--- src/rtl/prec_scalable_dot_engine.sv ---
// prec_scalable_dot_engine
//   Precision-scalable signed dot-product engine. Streams 8-bit activation /
//   8-bit packed-weight beats and accumulates one vector per transaction into
//   four LANE_W lanes, chained as 1x4, 2x2 or 4x1 lanes depending on the
//   weight precision (8, 4 or 2 bits). The finished sum is then returned.
//
// Handshakes: a beat transfers on an edge where in_valid && in_ready; a result
//   transfers on an edge where out_valid && out_ready. A valid is never
//   withdrawn by the engine before its transfer, and the data it qualifies is
//   held stable until then.
//
// Ports:
//   clk, rstn          clock, asynchronous active-low reset
//   mode[1:0]          00 = 8-bit, 01 = 2x4-bit, 10 = 4x2-bit, 11 = as 00
//   in_valid/in_ready  beat handshake; in_act, in_wgt, in_last carry the beat
//   out_valid/out_ready result handshake
//   out_result         packed lanes, lane i = out_result[i*LANE_W +: LANE_W]
//   out_ovf            sticky per-lane overflow flags for this vector
//   out_mode           mode the vector was computed in (11 reported as 00)
module prec_scalable_dot_engine #(
    parameter int LANE_W = 14,
    parameter bit SAT    = 1'b1
) (
    input  logic                  clk,
    input  logic                  rstn,
    input  logic [1:0]            mode,
    input  logic                  in_valid,
    output logic                  in_ready,
    input  logic [7:0]            in_act,
    input  logic [7:0]            in_wgt,
    input  logic                  in_last,
    output logic                  out_valid,
    input  logic                  out_ready,
    output logic [4*LANE_W-1:0]   out_result,
    output logic [3:0]            out_ovf,
    output logic [1:0]            out_mode
);

    localparam int ACC_W = 4 * LANE_W;
    localparam int GW    = 2 * LANE_W;

    localparam logic [ACC_W-1:0]  F_MAX = {1'b0, {(ACC_W-1){1'b1}}};
    localparam logic [ACC_W-1:0]  F_MIN = {1'b1, {(ACC_W-1){1'b0}}};
    localparam logic [GW-1:0]     G_MAX = {1'b0, {(GW-1){1'b1}}};
    localparam logic [GW-1:0]     G_MIN = {1'b1, {(GW-1){1'b0}}};
    localparam logic [LANE_W-1:0] L_MAX = {1'b0, {(LANE_W-1){1'b1}}};
    localparam logic [LANE_W-1:0] L_MIN = {1'b1, {(LANE_W-1){1'b0}}};

    typedef enum logic [1:0] {ST_ACCUM, ST_DRAIN, ST_OUT} state_t;

    state_t state, state_nxt;
    logic   drain_cnt;
    logic   accept, handoff;

    // Datapath state
    logic             first;          // next accepted beat opens a vector
    logic [1:0]       vec_mode;
    logic [1:0]       norm_mode, eff_mode;
    logic             s1_vld, s2_vld;
    logic [7:0]       s1_act, s1_wgt;
    logic [1:0]       s1_mode, s2_mode;
    logic [39:0]      prod_c, s2_prod;
    logic [ACC_W-1:0] acc, acc_nxt;
    logic [3:0]       ovf, ovf_nxt;

    assign accept  = in_valid && in_ready;
    assign handoff = out_valid && out_ready;

    // ---------------- FSM: state register ----------------
    always_ff @(posedge clk or negedge rstn) begin
        if (!rstn) begin
            state     <= ST_ACCUM;
            drain_cnt <= 1'b0;
        end else begin
            state     <= state_nxt;
            // Counts the two pipeline-flush cycles spent in DRAIN.
            drain_cnt <= (state == ST_DRAIN);
        end
    end

    // ---------------- FSM: next state ----------------
    always_comb begin
        state_nxt = state;
        case (state)
            ST_ACCUM: if (accept && in_last) state_nxt = ST_DRAIN;
            ST_DRAIN: if (drain_cnt)         state_nxt = ST_OUT;
            ST_OUT:   if (out_ready)         state_nxt = ST_ACCUM;
            default:                         state_nxt = ST_ACCUM;
        endcase
    end

    // ---------------- FSM: outputs ----------------
    always_comb begin
        in_ready  = (state == ST_ACCUM);
        out_valid = (state == ST_OUT);
    end

    // Mode is frozen by the first beat of a vector; 11 behaves as 00.
    assign norm_mode = (mode == 2'b11) ? 2'b00 : mode;
    assign eff_mode  = first ? norm_mode : vec_mode;

    // ---------------- Stage 2: products ----------------
    logic signed [15:0] p8;
    logic signed [11:0] p4 [2];
    logic signed [9:0]  p2 [4];

    always_comb begin
        p8 = $signed({{8{s1_act[7]}}, s1_act}) * $signed({{8{s1_wgt[7]}}, s1_wgt});
        for (int g = 0; g < 2; g++)
            p4[g] = $signed({{4{s1_act[7]}}, s1_act}) *
                    $signed({{8{s1_wgt[4*g+3]}}, s1_wgt[4*g +: 4]});
        for (int i = 0; i < 4; i++)
            p2[i] = $signed({{2{s1_act[7]}}, s1_act}) *
                    $signed({{8{s1_wgt[2*i+1]}}, s1_wgt[2*i +: 2]});
    end

    // Products packed by mode so one 40-bit register carries any precision.
    always_comb begin
        case (s1_mode)
            2'b01:   prod_c = {16'b0, p4[1], p4[0]};
            2'b10:   prod_c = {p2[3], p2[2], p2[1], p2[0]};
            default: prod_c = {24'b0, p8};
        endcase
    end

    // ---------------- Stage 3: accumulate ----------------
    // Full-width chain (mode 00)
    logic [ACC_W-1:0] f_add, f_raw, f_res;
    logic             f_ov;
    assign f_add = {{(ACC_W-16){s2_prod[15]}}, s2_prod[15:0]};
    assign f_raw = acc + f_add;
    assign f_ov  = (acc[ACC_W-1] == f_add[ACC_W-1]) && (f_raw[ACC_W-1] != acc[ACC_W-1]);
    assign f_res = (SAT && f_ov) ? (acc[ACC_W-1] ? F_MIN : F_MAX) : f_raw;

    // Two independent double-lane groups (mode 01)
    logic [ACC_W-1:0] g_res;
    logic [1:0]       g_ov;
    for (genvar g = 0; g < 2; g++) begin : g_grp
        logic [GW-1:0] a, p, s;
        assign a = acc[g*GW +: GW];
        assign p = {{(GW-12){s2_prod[g*12+11]}}, s2_prod[g*12 +: 12]};
        assign s = a + p;
        assign g_ov[g] = (a[GW-1] == p[GW-1]) && (s[GW-1] != a[GW-1]);
        assign g_res[g*GW +: GW] = (SAT && g_ov[g]) ? (a[GW-1] ? G_MIN : G_MAX) : s;
    end

    // Four independent lanes (mode 10)
    logic [ACC_W-1:0] l_res;
    logic [3:0]       l_ov;
    for (genvar i = 0; i < 4; i++) begin : g_lane
        logic [LANE_W-1:0] a, p, s;
        assign a = acc[i*LANE_W +: LANE_W];
        assign p = {{(LANE_W-10){s2_prod[i*10+9]}}, s2_prod[i*10 +: 10]};
        assign s = a + p;
        assign l_ov[i] = (a[LANE_W-1] == p[LANE_W-1]) && (s[LANE_W-1] != a[LANE_W-1]);
        assign l_res[i*LANE_W +: LANE_W] = (SAT && l_ov[i]) ? (a[LANE_W-1] ? L_MIN : L_MAX) : s;
    end

    always_comb begin
        case (s2_mode)
            2'b01: begin
                acc_nxt = g_res;
                ovf_nxt = ovf | {{2{g_ov[1]}}, {2{g_ov[0]}}};
            end
            2'b10: begin
                acc_nxt = l_res;
                ovf_nxt = ovf | l_ov;
            end
            default: begin
                acc_nxt = f_res;
                ovf_nxt = ovf | {4{f_ov}};
            end
        endcase
    end

    // ---------------- Datapath registers ----------------
    always_ff @(posedge clk or negedge rstn) begin
        if (!rstn) begin
            first    <= 1'b1;
            vec_mode <= 2'b00;
            s1_vld   <= 1'b0;
            s1_act   <= '0;
            s1_wgt   <= '0;
            s1_mode  <= 2'b00;
            s2_vld   <= 1'b0;
            s2_prod  <= '0;
            s2_mode  <= 2'b00;
            acc      <= '0;
            ovf      <= '0;
        end else begin
            s1_vld <= accept;
            if (accept) begin
                first   <= in_last;
                s1_act  <= in_act;
                s1_wgt  <= in_wgt;
                s1_mode <= eff_mode;
                if (first) vec_mode <= norm_mode;
            end
            s2_vld <= s1_vld;
            if (s1_vld) begin
                s2_prod <= prod_c;
                s2_mode <= s1_mode;
            end
            // The pipeline is empty in OUT, so hand-off never races an add.
            if (handoff) begin
                acc <= '0;
                ovf <= '0;
            end else if (s2_vld) begin
                acc <= acc_nxt;
                ovf <= ovf_nxt;
            end
        end
    end

    assign out_result = acc;
    assign out_ovf    = ovf;
    assign out_mode   = vec_mode;

endmodule

--- config.mk ---
export PLATFORM = asap7
export DESIGN_NAME = prec_scalable_dot_engine
export DESIGN_NICKNAME = d
export VERILOG_FILES = /design/src/rtl/prec_scalable_dot_engine.sv
export SDC_FILE = /design/constraint.sdc
export NUM_CORES = 1
export LEC_CHECK = 0
export BUFFER_PORTS_ARGS = -buffer_cell BUFx2_ASAP7_75t_R
export CAP_MARGIN = 10
export CORE_ASPECT_RATIO = 0.75
export CORE_MARGIN = 1.5
export CORE_UTILIZATION = 65
export CORNER = BC
export CTS_CLUSTER_DIAMETER = 30
export DETAILED_ROUTE_END_ITERATION = 12
export MAX_ROUTING_LAYER = M5
export PLACE_DENSITY = 0.85
export SLEW_MARGIN = 30
export SYNTH_ARGS = -nofsm -noshare
export SYNTH_HDL_FRONTEND = slang
export SYNTH_SLANG_ARGS = --single-unit
--- constraint.sdc ---
# times in ps, capacitances in fF
create_clock -name clk -period 1220 [get_ports clk]
set_input_delay 122 -clock clk [delete_from_list [all_inputs] [get_ports clk]]
set_output_delay 122 -clock clk [all_outputs]
set_load 2 [all_outputs]
==> reports/qor.csv, run 1 <==
metric,value,unit
status,"complete, no violations",
first-pass GRT wire length,12000,um
Worst Hold Class,reg2reg,
TritonCTS buffer count,17,
Initial Util,66.4,%
cts hold-fix bufs,0,
Layout area overhead,3.58,%
CTS tree,done,
vias in the first global route,21400,
Total Wirelength,7910,um
routed length on M2,2420,um
fin cells,2694,
post-CTS resize count,0,
Worst EP required,1267,ps
reg2reg start,s1_wgt[3]$_DFFE_PN0P_,
Yosys warning count,1,
pre-CTS WS,609,ps
fillers,2225,
M3 WL post-DR,3660,um
normalized max-slew margin,29.5,%
RSZ-0062 raised after global routing,no,
crit path to,s2_prod[10]$_DFFE_PN0P_,
Die Width,27.9,um
CORE AREA,457,um2
via count,24500,
gr usage total,19.8,%
worst reg2reg path depth,20,
Synth Cell Area,303,um2
worst r2r dst,s2_prod[10]$_DFFE_PN0P_,
final setup vio count,0,
M4 WL,1620,um
Synth Instances,2500,
Synth top area share,15.7,%
sequential share of the synthesized area,15.7,%
# Max-Cap Violations,0,
Post-synth ARST share,100,%
Fin Clk Skew,8.50,ps
Inserted Diodes,0,
htree depth,4,
FF-to-FF setup slack,602,ps
Worst-Margin Slew,226,ps
area of the multi-input gates,229,um2
CP max FO,14,
fraction of final layout cells with drive strength greater than 1,37.6,%
Skew-Pair Late Insertion Delay,64,ps
Setup WS post-layout,602,ps
initial drt markers,809,
final setup TNS,0,ps
syn avg cell area,0.121,um2
ys flop type,DFFASRHQNx1,
Max Slew Vio Count,0,
CTS max path bufs,2,
dpl cells,2660,
WP data arrival,664,ps
post-synthesis register bit count,126,
Cell Rows,68,
setup bufs post-CTS,0,
Detail Placement HPWL,5930,um
layout net count,2683,
post-route ant nets,0,
CP endpoint kind,flip-flop,
Tmin final,618,ps
gpl congestion,0.748,
Setup crit start,s1_wgt[3]$_DFFE_PN0P_,
Seq. cell area,47.8,um2
1st-pass router iterations,8,
Clock Sinks,126,
grt ovf,0,
CP Launch Type,flip-flop,
final hold vios,0,
Crit Path Class,reg2reg,
WHS,43.3,ps
count of unique library cells instantiated by Yosys,47,
Peak Freq,1620,MHz
port bufs,86,
largest net degree at the start of global routing,97,
Worst-path clk slew,13,ps
IO Count,87,
Vias/cell,9.11,
"area leader, netlist",DFFASRHQNx1,
Clock Tree Root,BUFx8,
"top cells by area, synth","DFFASRHQNx1, XNOR2x2, FAx1",
Die Ht,21.7,um
routed len/inst,2.94,um
die area,607,um2
Tcrit/Tclk final,50.6,%
DR DRC count,0,
-- layout by cell type, fill, tap and decap left out, types with 25 or more instances in the layout --
cell / instances
AND3x1: 96
XNOR2x2: 228
MAJx2: 54
INVx1: 257
AOI21x1: 30
OR4x1: 49
TIEHIx1: 126
FAx1: 115
AO22x1: 34
OR2x2: 93
OA21x2: 134
XOR2x2: 79
BUFx2: 85
NAND2x1: 118
AO221x1: 27
OAI21x1: 40
AND2x2: 112
DFFASRHQNx1: 126
OR3x1: 92
AO21x1: 216
NOR2x1: 110
OAI22x1: 36
OA211x2: 60
OA22x2: 25
AND4x1: 37
-- through the flow --
step,area (um2),util [%]
finish,314,68.8
global route,314,68.8
CTS,314,68.7
detailed placement,305,66.8
global placement,305,66.8
floorplan,309,-
-- registers in the layout, indices dropped and copies added (netlist names) --
name        cells
s2_prod        40
s2_vld          1
s1_vld          1
s1_mode         2
s1_wgt          8
drain_cnt       1
out_result     56
first           1
out_ovf         4
s1_act          8
state           2
s2_mode         2
-- cell usage after synthesis (10+ instances only) --
cell	instances
AOI221x1	14
FAx1	115
OAI21x1	40
MAJx2	54
XNOR2x2	228
OAI22x1	36
AO211x2	10
AND2x2	112
NOR2x1	110
AND5x1	10
XOR2x2	79
OA211x2	60
BUFx2	187
OA22x2	25
OR3x1	92
AO32x1	21
OA31x2	13
NAND2x1	118
AO221x1	27
OR4x1	49
INVx1	258
AND3x1	96
AO22x1	34
AO21x1	216
OR5x1	22
AND4x1	37
OR2x2	93
OA21x2	134
DFFASRHQNx1	126
AOI21x1	30
-- worst min-delay path by stage --
stage / from / end / slack, ps / cells after the start
after floorplan: s2_prod[24]$_DFFE_PN0P_ / s2_prod[24]$_DFFE_PN0P_ / 40 / 1
after global placement: s2_prod[24]$_DFFE_PN0P_ / s2_prod[24]$_DFFE_PN0P_ / 42 / 1
after detailed placement: s2_prod[24]$_DFFE_PN0P_ / s2_prod[24]$_DFFE_PN0P_ / 43 / 1
after CTS: s2_prod[24]$_DFFE_PN0P_ / s2_prod[24]$_DFFE_PN0P_ / 43 / 1
after global routing: s2_prod[24]$_DFFE_PN0P_ / s2_prod[24]$_DFFE_PN0P_ / 44 / 1
final: s2_prod[24]$_DFFE_PN0P_ / s2_prod[24]$_DFFE_PN0P_ / 43 / 1
-- final cells by class --
class,instances,share of cell area (%)
multi-input cells,1917,73.0
flip-flops and latches,126,15.2
inverters,258,3.60
repair buffers,99,2.44
tie cells,126,1.75
clock buffers,17,1.69
well taps,136,1.26
clock inverters,15,1.06
-- cell families (layout without fill, tap and decap cells) --
logic type | count (synthesis) | count (layout) | share of synthesized area, %
xor gates and xnor gates | 307 | 307 | 16.2
adders and majority gates | 169 | 169 | 10.1
buffers and inverters | 456 | 389 | 8.63
DFF | 126 | 126 | 15.7
and+or+nand+nor | 750 | 750 | 22.6
AOI/OAI and AO/OA | 691 | 691 | 26.7
other | 1 | 126 | 0.0144
-- layer usage --
layer  part of all wire [%]  up-vias  track usage, %
M1                        -     8359               -
M2                       31    13300            36.3
M3                       46     2649            28.8
M4                       20      227            6.53
M5                      2.7        0            2.92
M6                        0        0               -
M7                        0        -               -
-- worst max-delay path: stages, from the launching register on --
cell	delay [ps]
DFFASRHQNx1	83
INVx1	56
AND2x2	34
FAx1	31
INVx1	14
FAx1	41
FAx1	52
OA211x2	38
INVx1	9
FAx1	14
INVx1	12
FAx1	30
OA21x2	24
AO21x1	15
AO22x1	27
OA21x2	21
AO21x1	15
AO32x1	26
XNOR2x2	22
AO221x1	17
OA21x2	15
Power of run 1 is not shown: default switching activity piles up to over one toggle a cycle in this logic, so the estimate is an artifact.
==> run 2, diff against run 1 <==
--- a/config.mk
+++ b/config.mk
@@ -9,12 +9,12 @@
 export CAP_MARGIN = 10
 export CORE_ASPECT_RATIO = 0.75
 export CORE_MARGIN = 1.5
-export CORE_UTILIZATION = 65
+export CORE_UTILIZATION = 58
 export CORNER = BC
 export CTS_CLUSTER_DIAMETER = 30
 export DETAILED_ROUTE_END_ITERATION = 12
 export MAX_ROUTING_LAYER = M5
-export PLACE_DENSITY = 0.85
+export PLACE_DENSITY = 0.81
 export SLEW_MARGIN = 30
 export SYNTH_ARGS = -nofsm -noshare
 export SYNTH_HDL_FRONTEND = slang
==> constraint.sdc (replaced) <==
# times in ps, capacitances in fF
create_clock -name clk -period 522 [get_ports clk]
set_input_delay 52.2 -clock clk [delete_from_list [all_inputs] [get_ports clk]]
set_output_delay 52.2 -clock clk [all_outputs]
set_load 2 [all_outputs]
==> run 2 against run 1 <==
The run now ends with setup timing unresolved. Maximum frequency increased by 17%. Via count increased by 4.6%. Register-to-register slack got worse by 610 ps. First-iteration DRC count decreased by 1.6%.
==> reports/qor.csv, run 2 (synthesized netlist as in run 1, its figures left out) <==
metric,value,unit
fraction of final layout cells with drive strength greater than 1,41.2,%
DR DRC count,0,
Crit Path Class,reg2reg,
IO Count,87,
routed length on M2,2610,um
"most common cell after layout, fill and taps aside",INVx1,
Cell Rows,72,
port bufs,86,
Tcrit/Tclk final,101,%
reg2reg start,s1_act[2]$_DFFE_PN0P_,
Setup WS post-layout,-5.74,ps
most frequent cells in the layout,"INVx1, XNOR2x2, AO21x1",
layout net count,2821,
Total Wirelength,8450,um
CORE AREA,512,um2
CTS max path bufs,2,
M4 WL,1700,um
Worst Hold Class,in2async,
Die Width,29.4,um
normalized max-slew margin,41.0,%
dpl cell area,315,um2
Initial Util,59.2,%
initial drt markers,796,
Peak Freq,1890,MHz
Detail Placement HPWL,6360,um
Inserted Diodes,0,
Clock Tree Root,BUFx8,
CP max FO,6,
final hold vios,0,
Fin Clk Skew,8.76,ps
failing checks,setup timing,
CTS tree,done,
M3 WL post-DR,3960,um
# Max-Cap Violations,0,
status,"complete, but fails checks",
routed len/inst,2.94,um
worst reg2reg path depth,20,
htree depth,4,
CP Launch Type,flip-flop,
Tmin final,528,ps
gr usage total,18.8,%
Layout area overhead,7.91,%
WP data arrival,576,ps
pre-CTS WS,-11.6,ps
vias in the first global route,22300,
Skew-Pair Late Insertion Delay,65,ps
1st-pass router iterations,4,
first-pass GRT wire length,12400,um
Worst-path clk slew,11,ps
Clock Sinks,126,
die area,671,um2
CP endpoint kind,flip-flop,
gpl congestion,0.781,
Worst-Margin Slew,189,ps
TritonCTS buffer count,17,
Largest register FFs,56,
Worst EP required,570,ps
Max Slew Vio Count,0,
post-route ant nets,0,
via count,25700,
Final Cell Area,327,um2
Die Ht,22.8,um
largest net degree at the start of global routing,70,
RSZ-0062 raised after global routing,yes,
FF-to-FF setup slack,-6,ps
Vias/cell,8.93,
grt ovf,0,
final setup vio count,3,
worst r2r dst,s2_prod[13]$_DFFE_PN0P_,
## run 2: stage by stage
step                util [%]  TNS (ps)  cells  hold slack (ps)
finish                  63.9     -12.0   2875             2.13
global route            63.9     -58.4   2875             5.52
CTS                     63.2         0   2840            0.281
detailed placement      61.4     -48.7   2789             42.2
global placement        61.4     -3.09   2789             42.1
floorplan                  -     -21.6   2625             26.4
## run 2: worst max-delay path, cell delays in order (launching register included)
cell and delay (ps):
DFFASRHQNx1 47, BUFx2 23, OR2x6 22, OR3x1 23, INVx2 8, FAx1 29, BUFx3 19, XOR2x2 26
FAx1 40, OR3x1 29, FAx1 31, FAx1 26, MAJx2 26, MAJx2 21, MAJx2 21, MAJx2 23
MAJx2 21, MAJx2 23, XNOR2x2 21, AO21x1 13, OA21x2 16
## run 2: cell type report
| type | instances | area (um2) |
|---|---|---|
| well taps | 181 | 5.28 |
| inverters | 258 | 11.4 |
| clock inverters | 7 | 0.831 |
| repair buffers | 237 | 20.3 |
| fillers | 2555 | 185 |
| flip-flops and latches | 126 | 47.8 |
| clock buffers | 23 | 6.33 |
| tie cells | 126 | 5.51 |
| multi-input cells | 1917 | 230 |
## run 2: what timing repair did
action | in CTS | in global routing
endpoints found under the hold margin | 10 | 3
gates resized for setup | 1 | 7
hold buffers | 9 | 1
setup buffers | 12 | 31
pin swaps | 6 | 26
setup endpoints to repair | 5 | 5
gates cloned | 0 | 2
## run 2: how the worst max path moves through the flow
stage | from | endpoint | slack [ps]
5_1_grt | s1_wgt[2]$_DFFE_PN0P_ | s2_prod[15]$_DFFE_PN0P_ | -15
6_report | s1_act[2]$_DFFE_PN0P_ | s2_prod[13]$_DFFE_PN0P_ | -6
3_3_place_gp | s1_act[0]$_DFFE_PN0P_ | s2_prod[15]$_DFFE_PN0P_ | -2
3_5_place_dp | s1_act[0]$_DFFE_PN0P_ | s2_prod[10]$_DFFE_PN0P_ | -12
4_1_cts | s1_wgt[4]$_DFFE_PN0P_ | s2_prod[13]$_DFFE_PN0P_ | 0.3
2_1_floorplan | s1_wgt[3]$_DFFE_PN0P_ | s2_prod[10]$_DFFE_PN0P_ | -11
## run 2: per-layer routing
metal	share of wire, %	track usage [%]
M6	0	-
M2	31	34.5
M5	2.1	2.30
M7	0	-
M3	47	27.3
M4	20	6.61
Power of run 2 is left out for the same reason.
==> run 3, diff against run 2 <==
--- a/config.mk
+++ b/config.mk
@@ -5,16 +5,17 @@
 export SDC_FILE = /design/constraint.sdc
 export NUM_CORES = 1
 export LEC_CHECK = 0
+export ABC_AREA = 1
 export BUFFER_PORTS_ARGS = -buffer_cell BUFx2_ASAP7_75t_R
 export CAP_MARGIN = 10
 export CORE_ASPECT_RATIO = 0.75
-export CORE_MARGIN = 1.5
-export CORE_UTILIZATION = 58
+export CORE_MARGIN = 1
+export CORE_UTILIZATION = 45
 export CORNER = BC
 export CTS_CLUSTER_DIAMETER = 30
 export DETAILED_ROUTE_END_ITERATION = 12
 export MAX_ROUTING_LAYER = M5
-export PLACE_DENSITY = 0.81
+export PLACE_DENSITY = 0.66
 export SLEW_MARGIN = 30
 export SYNTH_ARGS = -nofsm -noshare
 export SYNTH_HDL_FRONTEND = slang
==> run 3 against run 2 <==
The flow now finishes without violations. Via count is 3.3% lower. Critical path depth is 2 higher. Synthesized cell count is 13% higher. Final cell count is 12% higher. Non-clock buffer count is 57 lower. Register-to-register slack better by 23 ps. First-iteration DRC count is 54% lower. Global-route usage is 3.0 points lower. Wire length is 0.41% higher.
==> reports/qor.csv, run 3 <==
metric,value,unit
Setup crit start,s1_act[4]$_DFFE_PN0P_,
Clock Tree Root,BUFx8,
synth cell count leaders,"INVx1, NOR2x1, OAI21x1, NAND2x1, XOR2x2",
routed length on M2,3420,um
die area,839,um2
Layout area overhead,6.64,%
routed len/inst,2.63,um
most frequent cells in the layout,"INVx1, NOR2x1, OAI21x1",
Largest register FFs,56,
Synth top area share,14.6,%
largest net degree at the start of global routing,62,
count of unique library cells instantiated by Yosys,44,
final setup vio count,0,
Skew-Pair Late Insertion Delay,70,ps
normalized max-slew margin,40.0,%
CP endpoint kind,flip-flop,
Worst-Margin Slew,192,ps
ys flop type,DFFASRHQNx1,
initial drt markers,367,
CORE AREA,721,um2
WP data arrival,549,ps
M3 WL post-DR,3810,um
layout net count,3140,
syn avg cell area,0.116,um2
via count,24800,
crit path max-delay cell type,DFFASRHQNx1,
vias in the first global route,22000,
CP Launch Type,flip-flop,
utilization after layout,48.3,%
Fin Clk Skew,13.5,ps
Max Slew Vio Count,0,
gr usage total,15.8,%
M4 WL,1140,um
Crit Path Class,reg2reg,
"area leader, netlist",DFFASRHQNx1,
final hold vios,0,
Setup WS post-layout,17.0,ps
CTS tree,done,
"Largest stage delay, worst path",38,ps
gpl congestion,0.752,
Total Wirelength,8480,um
Yosys warning count,1,
Worst EP required,566,ps
Tmin final,505,ps
Peak Freq,1980,MHz
post-synthesis register bit count,126,
sequential share of the synthesized area,14.6,%
Clock Sinks,126,
most frequent cell after synthesis,INVx1,
crit-path cells,BUFx3 > NOR2x1 > XOR2x2 > FAx1 > BUFx3 > XOR2x2 > FAx1 > INVx1 > AND2x2 > INVx1 > FAx1 > FAx1 > INVx1 > AO21x1 > AND2x2 > INVx1 > AOI22x1 > NAND2x1 > AO22x1 > OAI21x1 > AO21x1 > AOI22x1,
grt ovf,0,
top routing layer used,M5,
Worst Hold Class,in2reg,
Worst-path clk slew,10,ps
min-delay src,out_ready,
port bufs,86,
post-route ant nets,0,
IO Count,87,
# Max-Cap Violations,0,
Vias/cell,7.69,
final setup TNS,0,ps
Post-synth ARST share,100,%
Detail Placement HPWL,6960,um
DR DRC count,0,
fraction of final layout cells with drive strength greater than 1,29.7,%
htree depth,4,
"top cells by area, synth","DFFASRHQNx1, XOR2x2, OAI21x1",
Synth Instances,2820,
Inserted Diodes,0,
reg2reg start,s1_act[4]$_DFFE_PN0P_,
pre-CTS WS,1.58,ps
Die Ht,25.3,um
Initial Util,45.3,%
Synth Cell Area,327,um2
"most common cell after layout, fill and taps aside",INVx1,
status,"complete, no violations",
Tcrit/Tclk final,96.7,%
1st-pass router iterations,4,
Die Width,33.1,um
first-pass GRT wire length,12700,um
TritonCTS buffer count,17,
CTS max path bufs,2,
CP max FO,15,
Cell Rows,86,
run 3: changes by cell type in the layout (fill, tap and decap cells not counted), sizes merged, moves of 92 or more:
| cell | before | now |
|---|---|---|
| OAI21 | 40 | 284 |
| NOR2 | 111 | 353 |
| OR3 | 92 | 0 |
| XNOR2 | 228 | 112 |
| INV | 264 | 431 |
| NAND2 | 118 | 280 |
| XOR2 | 79 | 222 |
| AOI21 | 30 | 171 |
run 3: cell families (layout without fill, tap and decap cells):
logic type	after synthesis	after routing	share of synthesized area, %
AO/OA/AOI/OAI	819	819	28.0
XOR/XNOR	334	334	16.4
adder cells (fa/ha/maj)	126	126	7.63
buffers and inverters	563	632	9.55
flip-flops	126	126	14.6
other	1	126	0.0134
AND/OR/NAND/NOR	851	851	23.8
run 3: critical path, delay by kind of cell, from the launching register on:
family | cells | cell delay (ps)
fa+ha+maj | 4 | 123
flops | 1 | 38
xor+xnor | 2 | 58
simple gates | 4 | 74
buf+inv | 6 | 86
compound gates | 6 | 94
run 3: path summary, 6_finish.rpt:
check / slack [ps] / cells past startpoint / end
setup / recovery: 17 / 22 / s2_prod[13]$_DFFE_PN0P_
hold / removal: 2 / 3 / state[1]$_DFFE_PN0P_
setup reg to reg: 17 / 22 / s2_prod[13]$_DFFE_PN0P_
hold reg to reg: 46 / 1 / s2_prod[34]$_DFFE_PN0P_
max in group asynchronous: 388 / 4 / out_result[39]$_DFFE_PN0P_
min in group asynchronous: 7 / 2 / out_result[47]$_DFFE_PN0P_
run 3: final cells by class:
class                           count  area [um2]
Fill cell                        3782         373
Multi-Input combinational cell   2130         248
Sequential cell                   126        47.8
Inverter                          421        18.5
Timing Repair Buffer              180        15.5
Tap cell                          216        6.30
Clock buffer                       21        6.02
Tie cell                          126        5.51
Clock inverter                     10       0.948
run 3: metrics by stage:
stage,instances,hold slack (ps),cell area [um2]
2_1_floorplan,2945,26.4,332
3_3_place_gp,3160,45.0,337
3_5_place_dp,3160,45.5,337
4_1_cts,3209,1.13,346
5_1_grt,3230,0.185,348
6_report,3230,1.84,348
run 3: repair_timing:
| item | 4_1_cts | 5_1_grt |
|---|---|---|
| setup buffers | 3 | 15 |
| endpoints found under the hold margin | 15 | 20 |
| pin swaps | 0 | 7 |
| hold buffers | 15 | 2 |
| gates resized for setup | 0 | 1 |
| cloned | 0 | 0 |
| setup endpoints to repair | 2 | 4 |
run 3: routing by layer:
| metal | global-route usage [%] | up-vias |
|---|---|---|
| M1 | - | 8919 |
| M2 | 31.9 | 14000 |
| M3 | 22.3 | 1780 |
| M4 | 3.55 | 112 |
| M5 | 1.60 | 0 |
| M6 | - | 0 |
| M7 | - | - |
Power of run 3 is left out for the same reason.
